## src/rtl/wb_rr_arbiter.sv

```systemverilog
// wb_rr_arbiter: round-robin arbiter that lets NUM_MASTERS Wishbone masters
// share one slave port. A master keeps the bus for its whole cyc tenure.
// A watchdog aborts any strobe that the slave leaves unacknowledged.
//
// Handshake: a transfer is offered while cyc and stb are both high. It
// completes in the cycle where the slave raises ack. The master must hold
// adr/dat/we stable until that ack. A master that has not been granted sees
// no ack and keeps holding its request.
`timescale 1ns/1ps
module wb_rr_arbiter #(
    parameter int NUM_MASTERS = 4,
    parameter int ADDR_W      = 32,
    parameter int DATA_W      = 32,
    parameter int TIMEOUT     = 255
) (
    input  logic                          clk,
    input  logic                          rst,
    input  logic [NUM_MASTERS-1:0]        m_cyc_i,
    input  logic [NUM_MASTERS-1:0]        m_stb_i,
    input  logic [NUM_MASTERS-1:0]        m_we_i,
    input  logic [NUM_MASTERS*ADDR_W-1:0] m_adr_i,
    input  logic [NUM_MASTERS*DATA_W-1:0] m_dat_i,
    output logic [DATA_W-1:0]             m_dat_o,
    output logic [NUM_MASTERS-1:0]        m_ack_o,
    output logic [NUM_MASTERS-1:0]        m_err_o,
    output logic                          s_cyc_o,
    output logic                          s_stb_o,
    output logic                          s_we_o,
    output logic [ADDR_W-1:0]             s_adr_o,
    output logic [DATA_W-1:0]             s_dat_o,
    input  logic [DATA_W-1:0]             s_dat_i,
    input  logic                          s_ack_i,
    output logic [NUM_MASTERS-1:0]        grant_o,
    output logic                          busy_o
);

    localparam int          IDX_W   = (NUM_MASTERS > 1) ? $clog2(NUM_MASTERS) : 1;
    localparam logic [15:0] TO_LAST = 16'(TIMEOUT - 1);

    typedef enum logic [1:0] {
        ST_IDLE  = 2'd0,
        ST_BUS   = 2'd1,
        ST_ABORT = 2'd2
    } state_t;

    state_t                 r_state;
    state_t                 w_state_nxt;
    logic [NUM_MASTERS-1:0] r_grant;
    logic [NUM_MASTERS-1:0] w_grant_nxt;
    logic [IDX_W-1:0]       r_last;
    logic [IDX_W-1:0]       w_last_nxt;
    logic [15:0]            r_wdog;
    logic [15:0]            w_wdog_nxt;
    logic [NUM_MASTERS-1:0] r_err;
    logic [NUM_MASTERS-1:0] w_err_nxt;

    logic [IDX_W-1:0]       w_cand;
    logic [IDX_W-1:0]       w_sel_idx;
    logic                   w_sel_found;
    logic                   w_g_cyc;
    logic                   w_g_stb;
    logic                   w_g_we;
    logic [ADDR_W-1:0]      w_g_adr;
    logic [DATA_W-1:0]      w_g_dat;
    logic                   w_timeout;

    // Pick the first requester found by searching upward from last+1 with wrap.
    always_comb begin
        w_sel_found = 1'b0;
        w_sel_idx   = r_last;
        w_cand      = r_last;
        for (int i = 1; i <= NUM_MASTERS; i++) begin
            w_cand = IDX_W'((int'(r_last) + i) % NUM_MASTERS);
            if (!w_sel_found && m_cyc_i[w_cand]) begin
                w_sel_found = 1'b1;
                w_sel_idx   = w_cand;
            end
        end
    end

    // r_last always holds the index of the current owner while BUS/ABORT.
    assign w_g_cyc = m_cyc_i[r_last];
    assign w_g_stb = m_stb_i[r_last];
    assign w_g_we  = m_we_i[r_last];
    assign w_g_adr = m_adr_i[int'(r_last)*ADDR_W +: ADDR_W];
    assign w_g_dat = m_dat_i[int'(r_last)*DATA_W +: DATA_W];

    // Slave port and acks follow the owner only in BUS; IDLE and ABORT park everything at 0.
    always_comb begin
        m_dat_o = s_dat_i;
        s_cyc_o = 1'b0;
        s_stb_o = 1'b0;
        s_we_o  = 1'b0;
        s_adr_o = '0;
        s_dat_o = '0;
        m_ack_o = '0;
        if (r_state == ST_BUS) begin
            s_cyc_o = w_g_cyc;
            s_stb_o = w_g_stb;
            s_we_o  = w_g_we;
            s_adr_o = w_g_adr;
            s_dat_o = w_g_dat;
            m_ack_o = r_grant & {NUM_MASTERS{s_ack_i & w_g_stb}};
        end
    end

    // Watchdog counts consecutive unacknowledged strobe cycles; an ack in the last cycle wins.
    always_comb begin
        w_timeout = (r_state == ST_BUS) && s_stb_o && !s_ack_i && (r_wdog == TO_LAST);
        if ((r_state == ST_IDLE) || !s_stb_o || s_ack_i) begin
            w_wdog_nxt = '0;
        end else begin
            w_wdog_nxt = r_wdog + 16'd1;
        end
    end

    // Next-state logic: grant in IDLE, release on cyc low, abort on timeout.
    always_comb begin
        w_state_nxt = r_state;
        w_grant_nxt = r_grant;
        w_last_nxt  = r_last;
        w_err_nxt   = '0;
        case (r_state)
            ST_IDLE: begin
                if (w_sel_found) begin
                    w_state_nxt = ST_BUS;
                    w_grant_nxt = {{(NUM_MASTERS-1){1'b0}}, 1'b1} << w_sel_idx;
                    w_last_nxt  = w_sel_idx;
                end
            end
            ST_BUS: begin
                if (!w_g_cyc) begin
                    w_state_nxt = ST_IDLE;
                    w_grant_nxt = '0;
                end else if (w_timeout) begin
                    w_state_nxt = ST_ABORT;
                    w_err_nxt   = r_grant;
                end
            end
            ST_ABORT: begin
                if (!w_g_cyc) begin
                    w_state_nxt = ST_IDLE;
                    w_grant_nxt = '0;
                end
            end
            default: begin
                w_state_nxt = ST_IDLE;
                w_grant_nxt = '0;
            end
        endcase
    end

    // State, grant, round-robin pointer, watchdog and error pulse registers.
    always_ff @(posedge clk or posedge rst) begin
        if (rst) begin
            r_state <= ST_IDLE;
            r_grant <= '0;
            r_last  <= IDX_W'(NUM_MASTERS - 1);
            r_wdog  <= '0;
            r_err   <= '0;
        end else begin
            r_state <= w_state_nxt;
            r_grant <= w_grant_nxt;
            r_last  <= w_last_nxt;
            r_wdog  <= w_wdog_nxt;
            r_err   <= w_err_nxt;
        end
    end

    assign grant_o = r_grant;
    assign m_err_o = r_err;
    assign busy_o  = (r_state != ST_IDLE);

endmodule

```

## config.mk

```make
export PLATFORM = asap7
export DESIGN_NAME = wb_rr_arbiter
export DESIGN_NICKNAME = d
export VERILOG_FILES = /design/src/rtl/wb_rr_arbiter.sv
export SDC_FILE = /design/constraint.sdc
export NUM_CORES = 1
export LEC_CHECK = 0
export BUFFER_PORTS_ARGS = -buffer_cell BUFx2_ASAP7_75t_R
export CAP_MARGIN = 20
export CORE_MARGIN = 2
export CORE_UTILIZATION = 44
export CORNER = WC
export DETAILED_ROUTE_END_ITERATION = 6
export GPL_TIMING_DRIVEN = 0
export PLACE_DENSITY_LB_ADDON = 0.05
export REMOVE_ABC_BUFFERS = 1
export SETUP_SLACK_MARGIN = 20.0
export SKIP_CTS_REPAIR_TIMING = 1
export SLEW_MARGIN = 10
export SYNTH_ARGS = -nofsm -noshare
export SYNTH_HDL_FRONTEND = slang
export SYNTH_SLANG_ARGS = --single-unit
```

## constraint.sdc

```tcl
# times in ps, capacitances in fF
create_clock -name clk -period 480 [get_ports clk]
set_clock_uncertainty 10 [all_clocks]
set_input_delay 24 -clock clk [delete_from_list [all_inputs] [get_ports clk]]
set_output_delay 24 -clock clk [all_outputs]
set_load 1 [all_outputs]
```

* After elaboration in Yosys (flattened, before gate mapping)
Index checks and enable logic that the tools add are counted.
Cells by class: add/sub/neg operators 5, magnitude comparators 5, eq/ne operators 7, shifts and indexed selects 3, multiplexer cells 40, bitwise operators 2, reduce and logical (&&, ||, !) cells 19
Operators with widths (number):
- variable part select 128 x 8 -> 32 bit | 2
- two-way mux 32 bit | 2
- two-way mux 4 bit | 6
- adder 16 x 1 -> 16 bit (second input constant) | 1
- == test 16 x 8 -> 1 bit (second input constant) | 1
- two-way mux 16 bit | 1
- two-way mux 2 bit | 8
- less-than comparator 2 x 3 -> 1 bit (second input constant) | 5
- binary-select mux 1 bit (select 2 bit) | 7
- two-way mux 1 bit | 14
- one-hot mux 4 bit (2 select lines) | 1
- logical AND 1 bit | 6
- inequality test 2 bit (second input constant) | 3
- one-hot mux 2 bit (3 select lines) | 1
- zero test 1 bit | 5
- adder 2 x 1 -> 2 bit (second input constant) | 2
- adder 2 bit (second input constant) | 2
- bitwise AND 4 bit | 1
- AND reduction 2 bit | 2
- << shifter 1 x 2 -> 4 bit (first input constant) | 1
- inequality test 3 bit (second input constant) | 1
- AND reduction 3 bit | 1
- == test 2 x 1 -> 1 bit (second input constant) | 1
- == test 2 bit (second input constant) | 1
- 5 further kinds | 6
Storage, ports and cells: register bits 28, bits of input ports 303, output and inout bits 112, word-level logic and storage cells 86

* Depth between registers and ports, before layout
Gate-level depths: netlist of run 1.
depth after elaboration 16, mapped depth 8, mapped depth without buffers 5

* Worst setup path after synthesis of run 1
No wires, ideal clock.
path kind register to register, from register r_wdog[4], to register r_state[1], library setup time 35.7 ps, arrival time 418.1 ps, slack 16.3 ps, cell stages (with the launch flop) 7, buffers on the path 1, cell sequence DFFASRHQNx1 -> OR4x1 -> OR3x1 -> OR5x1 -> OR4x1 -> BUFx6f -> NAND2x2
Between the ends: cells in the longest elaborated chain, start to end 4
Ends and longest elaborated chain:
- start, declared | RTL line 52 | logic [15:0] r_wdog;
- start signal, assigned | RTL line 165 | r_wdog <= w_wdog_nxt;
- == test 16 x 8 -> 1 bit | RTL line 109 | w_timeout = (r_state == ST_BUS) && s_stb_o && !s_ack_i && (r_wdog == TO_LAST);
- logical AND 1 bit | RTL line 109
- inequality test 3 bit (no source line)
- AND reduction 3 bit (no source line)
- end signal, assigned | RTL line 162 | r_state <= w_state_nxt;
- end, declared | RTL line 46 | state_t r_state;
Every way passes these cells. A chain may end at the register's enable or synchronous reset.

* Worst setup path after layout of run 1
from register r_last[0], to output port s_adr_o[8]
Between the ends: cells in the longest elaborated chain, start to end 2
Ends and longest elaborated chain:
- start, declared | RTL line 50 | logic [IDX_W-1:0] r_last;
- start signal, assigned | RTL line 158 | r_last <= IDX_W'(NUM_MASTERS - 1);
- start signal, assigned | RTL line 164 | r_last <= w_last_nxt;
- variable part select 128 x 8 -> 32 bit | RTL line 85 | assign w_g_adr = m_adr_i[int'(r_last)*ADDR_W +: ADDR_W];
- two-way mux 32 bit | RTL line 97 | if (r_state == ST_BUS) begin
- end, declared | RTL line 29 | output logic [ADDR_W-1:0] s_adr_o,
Every way passes these cells.

==> run metrics, run 1 <==
Reg clk slew, reported paths=46 ps; Slew @ Worst Pin=119 ps; Startpoint Class=register; gpl congestion=0.603; Lkg Pwr=1360 nW; failing checks=negative setup slack; status=finished, violations left; Final setup viols=74; Synth Flop Type=DFFASRHQNx1; number of buffers added on ports=350; critical path class=register to output pin; area of the core=156 µm²; Final Instance Area=103 µm²; Die ar.=278 µm²; via-per-instance ratio=6.83; distinct cell type count after synthesis=29; PnR worst setup slack=-140 ps; CTS tree=built; PD cells=10000 nW/µm²; antenna cells=0; Crit. End Element=output pin; worst-path cell chain=BUFx6f > BUFx12f > BUFx12f > BUFx12f > BUFx12f > BUFx12f > BUFx12f > AND2x2 > AO21x1 > OR2x2 > OA211x2 > BUFx3; H-tree depth=1; Critical Path AT=586 ps; CP required=446 ps; Seq/Total Area, Yosys=15.0%; Detailed Place HPWL=2.53 mm; FF-to-FF setup slack=-30 ps; Top cell by count, worst path=BUFx12f; global-route wire length before repair=4.10 mm; WL M4=592 µm; Placed Area=93.3 µm²; ratio of cells with drive above 1 in the final layout=72.0%; Bufs and invs on worst path=8; fin util=66.0%; Routed WL=3.09 mm; Worst-Skew Late Latency=81 ps; antenna-violating nets left=0; Total Nets Final=1329; Tcrit/Tclk final=129%; CTS Sinks=28; reg2reg start=r_last[0]; IO Count=415; WL/cell=2.77 µm; Slew Viols, Final=0; Num CTS Buffers=3; initial core utilization=45.3%; Worst VDD drop=0.00332 V; Slew HR=62.8%; ys async rst share=100%; Total Routing Usage GR=11.8%; area grow syn2layout=45.9%; Mapped Avg Cell Area=0.0993 µm²; global route overflow=0; min Tclk post-route=620 ps; chip width=16.7 µm; vias in the first global route=7083; fmax=1610 MHz; DRT Pass-1 Iters=3; Worst R2R Path Depth=9; final hold viol count=0; #FFs+latches synth=28; crit-path max FO=8; Worst path max stage delay=120 ps; M2 wire length=875 µm; CTS Root Cell=BUFx4; YS warnings=1; Placement Rows=46; CP top delay family=buffers and inverters; # DRC=0; Slowest-stage cell, CP=DFFASRHQNx1; number of max-cap violations=0; initial drt markers=114; R2R Path End=m_err_o[3]; RSZ-0062 raised after global routing=true; clock tree buffer depth=2; HP Class=input pin to asynchronous set/reset pin; Post-Syn Area=70.7 µm²; Vias=7630; largest net degree at the start of global routing=75; Die Ht=16.7 µm; M3 WL=1.06 mm; Syn Inst Count=712
-- report_power, final --
group	switching, mW	internal (mW)
Clock	0.0168	0.00963
Combinational	0.373	0.577
Sequential	0.00936	0.0458
-- tightest hold or removal path: cells and delay by family --
kind | cells | cell delay [ps]
buffers and inverters | 4 | 127
-- cell type report --
| class | count | area [µm²] |
|---|---|---|
| Clock buffer | 3 | 0.306 |
| Fill cell | 884 | 53.1 |
| Sequential cell | 28 | 10.6 |
| Tie cell | 28 | 1.22 |
| Timing Repair Buffer | 427 | 37.7 |
| Clock inverter | 1 | 0.0729 |
| Timing Repair inverter | 6 | 0.831 |
| Inverter | 27 | 1.81 |
| Tap cell | 92 | 2.68 |
| Multi-Input combinational cell | 505 | 47.9 |
-- cells in the final DEF, fill, tap and decap left out, drive strengths merged --
cell       netlist  layout
AND2           136     136
AND3            12      12
AO21           137     137
AO22             2       2
AOI21            1       1
AOI221           1       1
BUF            151     430
CKINVDC          0       1
DFFASRHQN       28      28
INV             27      33
NAND2           21      21
NOR2            11      11
OA21             5       5
OA211           69      69
OA31             1       1
OAI21            8       8
OR2             73      73
OR3             14      14
OR4              8       8
OR5              2       2
TIEHI            1      28
XNOR2            3       3
XOR2             1       1
-- cell usage after synthesis, drive strengths merged, types with 11 or more instances --
| master | count | area [µm²] |
|---|---|---|
| BUF | 151 | 11.2 |
| OA211 | 69 | 8.05 |
| AO21 | 137 | 12.0 |
| AND2 | 136 | 11.9 |
| OR2 | 73 | 6.39 |
| AND3 | 12 | 1.05 |
| INV | 27 | 1.20 |
| NOR2 | 11 | 1.20 |
| DFFASRHQN | 28 | 10.6 |
| NAND2 | 21 | 1.90 |
| OR3 | 14 | 1.22 |
-- registers in the layout (all words and copies together) (netlist names) --
name / flops
r_wdog: 16
r_last: 2
m_err_o: 4
r_state: 2
grant_o: 4
-- routing by layer --
layer	share of wire, %	GRT usage, %
M2	28	18.9
M3	34	17.0
M4	19	11.4
M5	16	11.2
M6	2.4	3.05
M7	0	0
-- how the worst max path moves through the flow --
| stage | depth (start not counted) | slack [ps] | startpoint | endpoint |
|---|---|---|---|---|
| CTS | 12 | -254 | r_last[0] | s_dat_o[13] |
| detailed placement | 12 | -158 | r_last[0] | s_dat_o[13] |
| global placement | 5 | -1117 | r_last[0] | s_dat_o[21] |
| floorplan | 4 | -788 | r_last[0] | s_adr_o[0] |
| global route | 12 | -150 | r_last[0] | s_adr_o[8] |
| finish | 12 | -140 | r_last[0] | s_adr_o[8] |
-- cell families (layout without fill, tap and decap cells) --
family | count (synthesis) | after routing | synth area share, %
DFF | 28 | 28 | 15.0
other | 1 | 28 | 0.0619
AOI/OAI and AO/OA | 224 | 224 | 31.5
buffers and inverters | 178 | 464 | 17.6
and+or+nand+nor | 277 | 277 | 34.9
xor gates and xnor gates | 4 | 4 | 0.928
-- stage by stage --
step / power, mW / instances / setup TNS (ps) / hold WS [ps] / worst slack [ps]
after floorplan: 0.550 / 588 / -69861 / 32.1 / -788
after global placement: 0.652 / 1030 / -102292 / 38.0 / -1117
after detailed placement: 0.832 / 1058 / -7382 / 38.0 / -158
after CTS: 0.860 / 1062 / -14271 / -47.3 / -254
after global routing: 1.07 / 1117 / -8906 / 6.16 / -150
final: 1.03 / 1117 / -8042 / 5.63 / -140
(Power assumes the default switching activity.)
==> run 2, diff against run 1 <==
--- a/config.mk
+++ b/config.mk
@@ -7,7 +7,7 @@
 export LEC_CHECK = 0
 export BUFFER_PORTS_ARGS = -buffer_cell BUFx2_ASAP7_75t_R
 export CAP_MARGIN = 20
-export CORE_MARGIN = 2
+export CORE_MARGIN = 1
 export CORE_UTILIZATION = 44
 export CORNER = WC
 export DETAILED_ROUTE_END_ITERATION = 6
==> run metrics, run 2 (synthesis gave the netlist of run 1 again) <==
status=finished, violations left; failing checks=negative setup slack; Total Routing Usage GR=13.6%; vias in the first global route=7028; area grow syn2layout=43.8%; min Tclk post-route=568 ps; via-per-instance ratio=6.74; Vias=7477; Routed WL=2.66 mm; Seq pwr share=5.5%; PD cells=9840 nW/µm²; crit path to=s_adr_o[1]; number of buffers added on ports=350; Lkg Pwr=1340 nW; FF-to-FF setup slack=-69 ps; crit-path max FO=7; R2R Path End=r_state[1]; Placement Rows=46; # DRC=0; most frequent cells in the layout=BUFx2, AO21x1, AND2x2; Num CTS Buffers=3; Slew Viols, Final=0; DRT Pass-1 Iters=4; Die ar.=215 µm²; Placed Area=93.7 µm²; Reg with most FFs=r_wdog; antenna-violating nets left=0; Final setup viols=81; global-route wire length before repair=3.63 mm; Worst VDD drop=0.00272 V; Tcrit/Tclk final=118%; CTS tree=built; Worst-Skew Late Latency=81 ps; largest net degree at the start of global routing=53; Slew @ Worst Pin=92.5 ps; commonest non-fill, non-tap cell in the layout=BUFx2; Final Instance Area=102 µm²; Total Nets Final=1321; ratio of cells with drive above 1 in the final layout=71.9%; CTS Root Cell=BUFx4; Reg clk slew, reported paths=43 ps; HP Class=input pin to asynchronous set/reset pin; final hold viol count=0; hold slack=6.21 ps; Detailed Place HPWL=2.19 mm; H-tree depth=1; CP Launch Point=r_last[0]; initial drt markers=119; Die Ht=14.7 µm; max reg flops=16; IO Count=415; initial core utilization=45.1%; Worst R2R Path Depth=9; gpl congestion=0.576; PnR worst setup slack=-87.7 ps; global route overflow=0; WL/cell=2.40 µm; RSZ-0062 raised after global routing=true; clock tree buffer depth=2; CP required=446 ps; antenna cells=0; Clk pwr share=2.6%; fmax=1760 MHz; Comb power frac=91.8%; Sw Share=37.9%; NetSw=0.379 mW; Critical Path AT=534 ps; reg2reg start=r_last[0]; Startpoint Class=register; CTS Sinks=28; Crit. End Element=output pin; Power Internal=0.620 mW; chip width=14.7 µm; Slew HR=71.1%; number of max-cap violations=0; critical path class=register to output pin; area of the core=157 µm²
-- run 2: worst min path at each step --
stage                startpoint     endpoint  slack (ps)  cells past startpoint
floorplan               s_ack_i    r_wdog[0]          32                      2
global placement    s_dat_i[17]  m_dat_o[17]          38                      0
detailed placement          rst   m_err_o[2]          21                      2
CTS                         rst   m_err_o[2]         -71                      2
global route                rst   m_err_o[2]           6                      5
finish                      rst   m_err_o[2]           6                      5
-- run 2: layout make-up --
cell class                 count  area [µm²]
fill                         936        55.3
multi-input combinational    506        47.9
timing repair buffer         422        36.9
sequential                    28        10.6
tap                           92        2.68
inverter                      27        1.66
tie                           28        1.22
clock buffer                   3       0.306
timing repair inverter         2       0.233
clock inverter                 1      0.0729
-- run 2: critical path, stage by stage, from the launching register on --
cell and delay (ps):
DFFASRHQNx1 119, BUFx6f 44, BUFx12f 29, BUFx12f 26, BUFx12f 26, BUFx12f 26
AND2x2 29, AO21x1 32, OR2x2 34, OA211x2 55, BUFx6f 29
-- run 2: layer usage --
layer | up-vias | GRT usage (%) | wire (µm)
M1 | 2885 | - | -
M2 | 3622 | 23.8 | 759
M3 | 673 | 19.6 | 957
M4 | 261 | 14.3 | 565
M5 | 32 | 8.86 | 312
M6 | 4 | 3.76 | 67
M7 | - | 0 | 0
-- run 2: metrics by stage --
step / utilization [%] / TNS [ps] / worst slack, ps / std cells / power, mW
after global placement: 56.6 / -101555 / -1113 / 1030 / 0.650
after CTS: 59.9 / -11059 / -174 / 1062 / 0.858
after global routing: 64.8 / -6710 / -98.7 / 1109 / 1.04
after floorplan: - / -69861 / -788 / 588 / 0.550
after detailed placement: 59.7 / -4376 / -78.4 / 1058 / 0.831
final: 64.8 / -5639 / -87.7 / 1109 / 1.00
-- run 2: power by group through the flow --
stage / Combinational (mW) / Clock (mW) / Sequential, mW
2_1_floorplan: 0.461 / 0 / 0.0893
3_3_place_gp: 0.558 / 0 / 0.0920
4_1_cts: 0.775 / 0.0264 / 0.0571
3_5_place_dp: 0.773 / 0 / 0.0583
6_report: 0.919 / 0.0262 / 0.0554
5_1_grt: 0.960 / 0.0279 / 0.0560
==> run 3, diff against run 2 <==
--- a/config.mk
+++ b/config.mk
@@ -5,6 +5,7 @@
 export SDC_FILE = /design/constraint.sdc
 export NUM_CORES = 1
 export LEC_CHECK = 0
+export ABC_AREA = 1
 export BUFFER_PORTS_ARGS = -buffer_cell BUFx2_ASAP7_75t_R
 export CAP_MARGIN = 20
 export CORE_MARGIN = 1
==> run metrics, run 3 <==
chip width=15.0 µm; Die Ht=15.0 µm; Slew HR=55.6%; initial drt markers=122; gpl congestion=0.615; critical path class=register to output pin; commonest non-fill, non-tap cell in the layout=BUFx2; most common library cells after synthesis=OA21x2, BUFx2, OA211x2; Placement Rows=47; Final Instance Area=102 µm²; CTS Root Cell=BUFx4; largest net degree at the start of global routing=72; Slew @ Worst Pin=142 ps; Worst VDD drop=0.00400 V; fmax=1740 MHz; Num CTS Buffers=3; # DRC=0; WL/cell=2.65 µm; CTS tree=built; PnR worst setup slack=-95.9 ps; global-route wire length before repair=4.01 mm; Final setup viols=81; min Tclk post-route=576 ps; fillers=963; M2 wire length=833 µm; Total Routing Usage GR=14.2%; final hold viol count=0; M3 WL=1.08 mm; area leader, netlist=OA21x2; initial core utilization=45.2%; Mapped Avg Cell Area=0.106 µm²; area of the core=164 µm²; IO Count=415; crit-path max FO=6; global route overflow=0; Seq/Total Area, Yosys=14.3%; Critical Path AT=542 ps; Routed WL=2.87 mm; ranking of synthesized cells by area=OA21x2, BUFx2, DFFASRHQNx1; DRT Pass-1 Iters=4; vias in the first global route=7243; Crit. End Element=output pin; status=finished, violations left; Reg clk slew, reported paths=40 ps; Vias=7666; Die ar.=225 µm²; HP Class=input pin to asynchronous set/reset pin; Reg with most FFs=r_wdog; area grow syn2layout=37.3%; most frequent cells in the layout=BUFx2, OA21x2, OA211x2; clock tree buffer depth=2; Synth Flop Type=DFFASRHQNx1; Synth top area share=36.5%; max reg flops=16; ys async rst share=100%; Placed Area=96.7 µm²; Slew Viols, Final=0; Detailed Place HPWL=2.40 mm; CP Launch Point=r_last[0]; Tcrit/Tclk final=120%; via-per-instance ratio=7.07; RSZ-0062 raised after global routing=true; number of max-cap violations=0; CP required=446 ps; Post-Syn Area=74.4 µm²; WL M4=606 µm; PD cells=10200 nW/µm²; CTS Sinks=28; antenna-violating nets left=0; Lkg Pwr=1330 nW; top-count cell post-synth=OA21x2; YS warnings=1; Startpoint Class=register; Worst-Skew Late Latency=79 ps; antenna cells=0; number of buffers added on ports=350; ratio of cells with drive above 1 in the final layout=79.9%; failing checks=negative setup slack; distinct cell type count after synthesis=34; hold slack=2.87 ps; reg2reg start=r_last[0]; #FFs+latches synth=28; H-tree depth=1; Total Nets Final=1296; Syn Inst Count=699
==> run 3: cell count changes in the layout (fill, tap and decap cells not counted), sizes merged, moves of 4 or more <==
cell,before,now
OR2,73,3
AO21,137,4
AND4,0,8
OR3,14,2
OR4,8,2
AOI21,1,13
OA21,5,266
AND2,136,5
INV,29,38
OA211,69,65
NAND2,21,46
OAI21,8,17
NOR2,12,22
==> run 3: worst paths after layout <==
path / slack, ps / to / cells after the start
max in group asynchronous: 345 / r_last[1] / 5
max: -96 / s_dat_o[15] / 11
min in group clk: 21 / r_wdog[0] / 5
min reg2reg: 87 / r_wdog[12] / 1
max reg2reg: -51 / r_state[0] / 12
min: 3 / grant_o[1] / 4
==> run 3: kinds of logic after synthesis <==
group | count (synthesis) | synth area share [%]
other | 1 | 0.0588
AO/OA/AOI/OAI | 367 | 52.4
AND/OR/NAND/NOR | 104 | 13.6
flip-flops | 28 | 14.3
XOR/XNOR | 2 | 0.431
buffers and inverters | 197 | 19.2
==> run 3: layout make-up <==
class,count,area [µm²],area share [%]
well taps,94,2.74,2.68
clock buffers,3,0.306,0.300
repair buffers,420,35.2,34.5
multi-input cells,473,49.5,48.5
repair inverters,2,0.175,0.171
tie cells,28,1.22,1.20
inverters,37,2.27,2.23
flip-flops and latches,28,10.6,10.4
==> run 3: worst max-delay path, cell delays in order (launching register included) <==
cell and delay (ps):
DFFASRHQNx1 112, BUFx6f 40, BUFx12f 26, BUFx12f 26, BUFx12f 25, BUFx12f 26
BUFx12f 28, BUFx12f 27, OA21x2 35, OA21x2 26, OA211x2 54, BUFx3 33
==> run 3: routing by layer <==
layer	up-vias	track usage, %	part of all wire, %
M1	2927	-	-
M2	3831	24.8	29
M3	643	22.1	37
M4	249	14.1	21
M5	14	9.94	11
M6	2	1.39	0.97
M7	-	0.127	0.070
==> run 3: power breakdown <==
part	leakage [nW]	switching, mW	internal [mW]
sequential	53.0	0.00608	0.0436
combinational	1270	0.409	0.559
clock	4.95	0.0150	0.00893
==> run 3: stage by stage <==
step | worst slack (ps) | instances | power (mW) | util (%) | setup TNS, ps
6_report | -95.9 | 1085 | 1.04 | 62.1 | -4872
5_1_grt | -109 | 1085 | 1.08 | 62.1 | -6190
2_1_floorplan | -1086 | 566 | 0.631 | - | -88698
3_5_place_dp | -112 | 1045 | 0.938 | 58.8 | -4602
4_1_cts | -206 | 1048 | 0.963 | 59.0 | -10969
3_3_place_gp | -1420 | 1010 | 0.738 | 55.5 | -122082
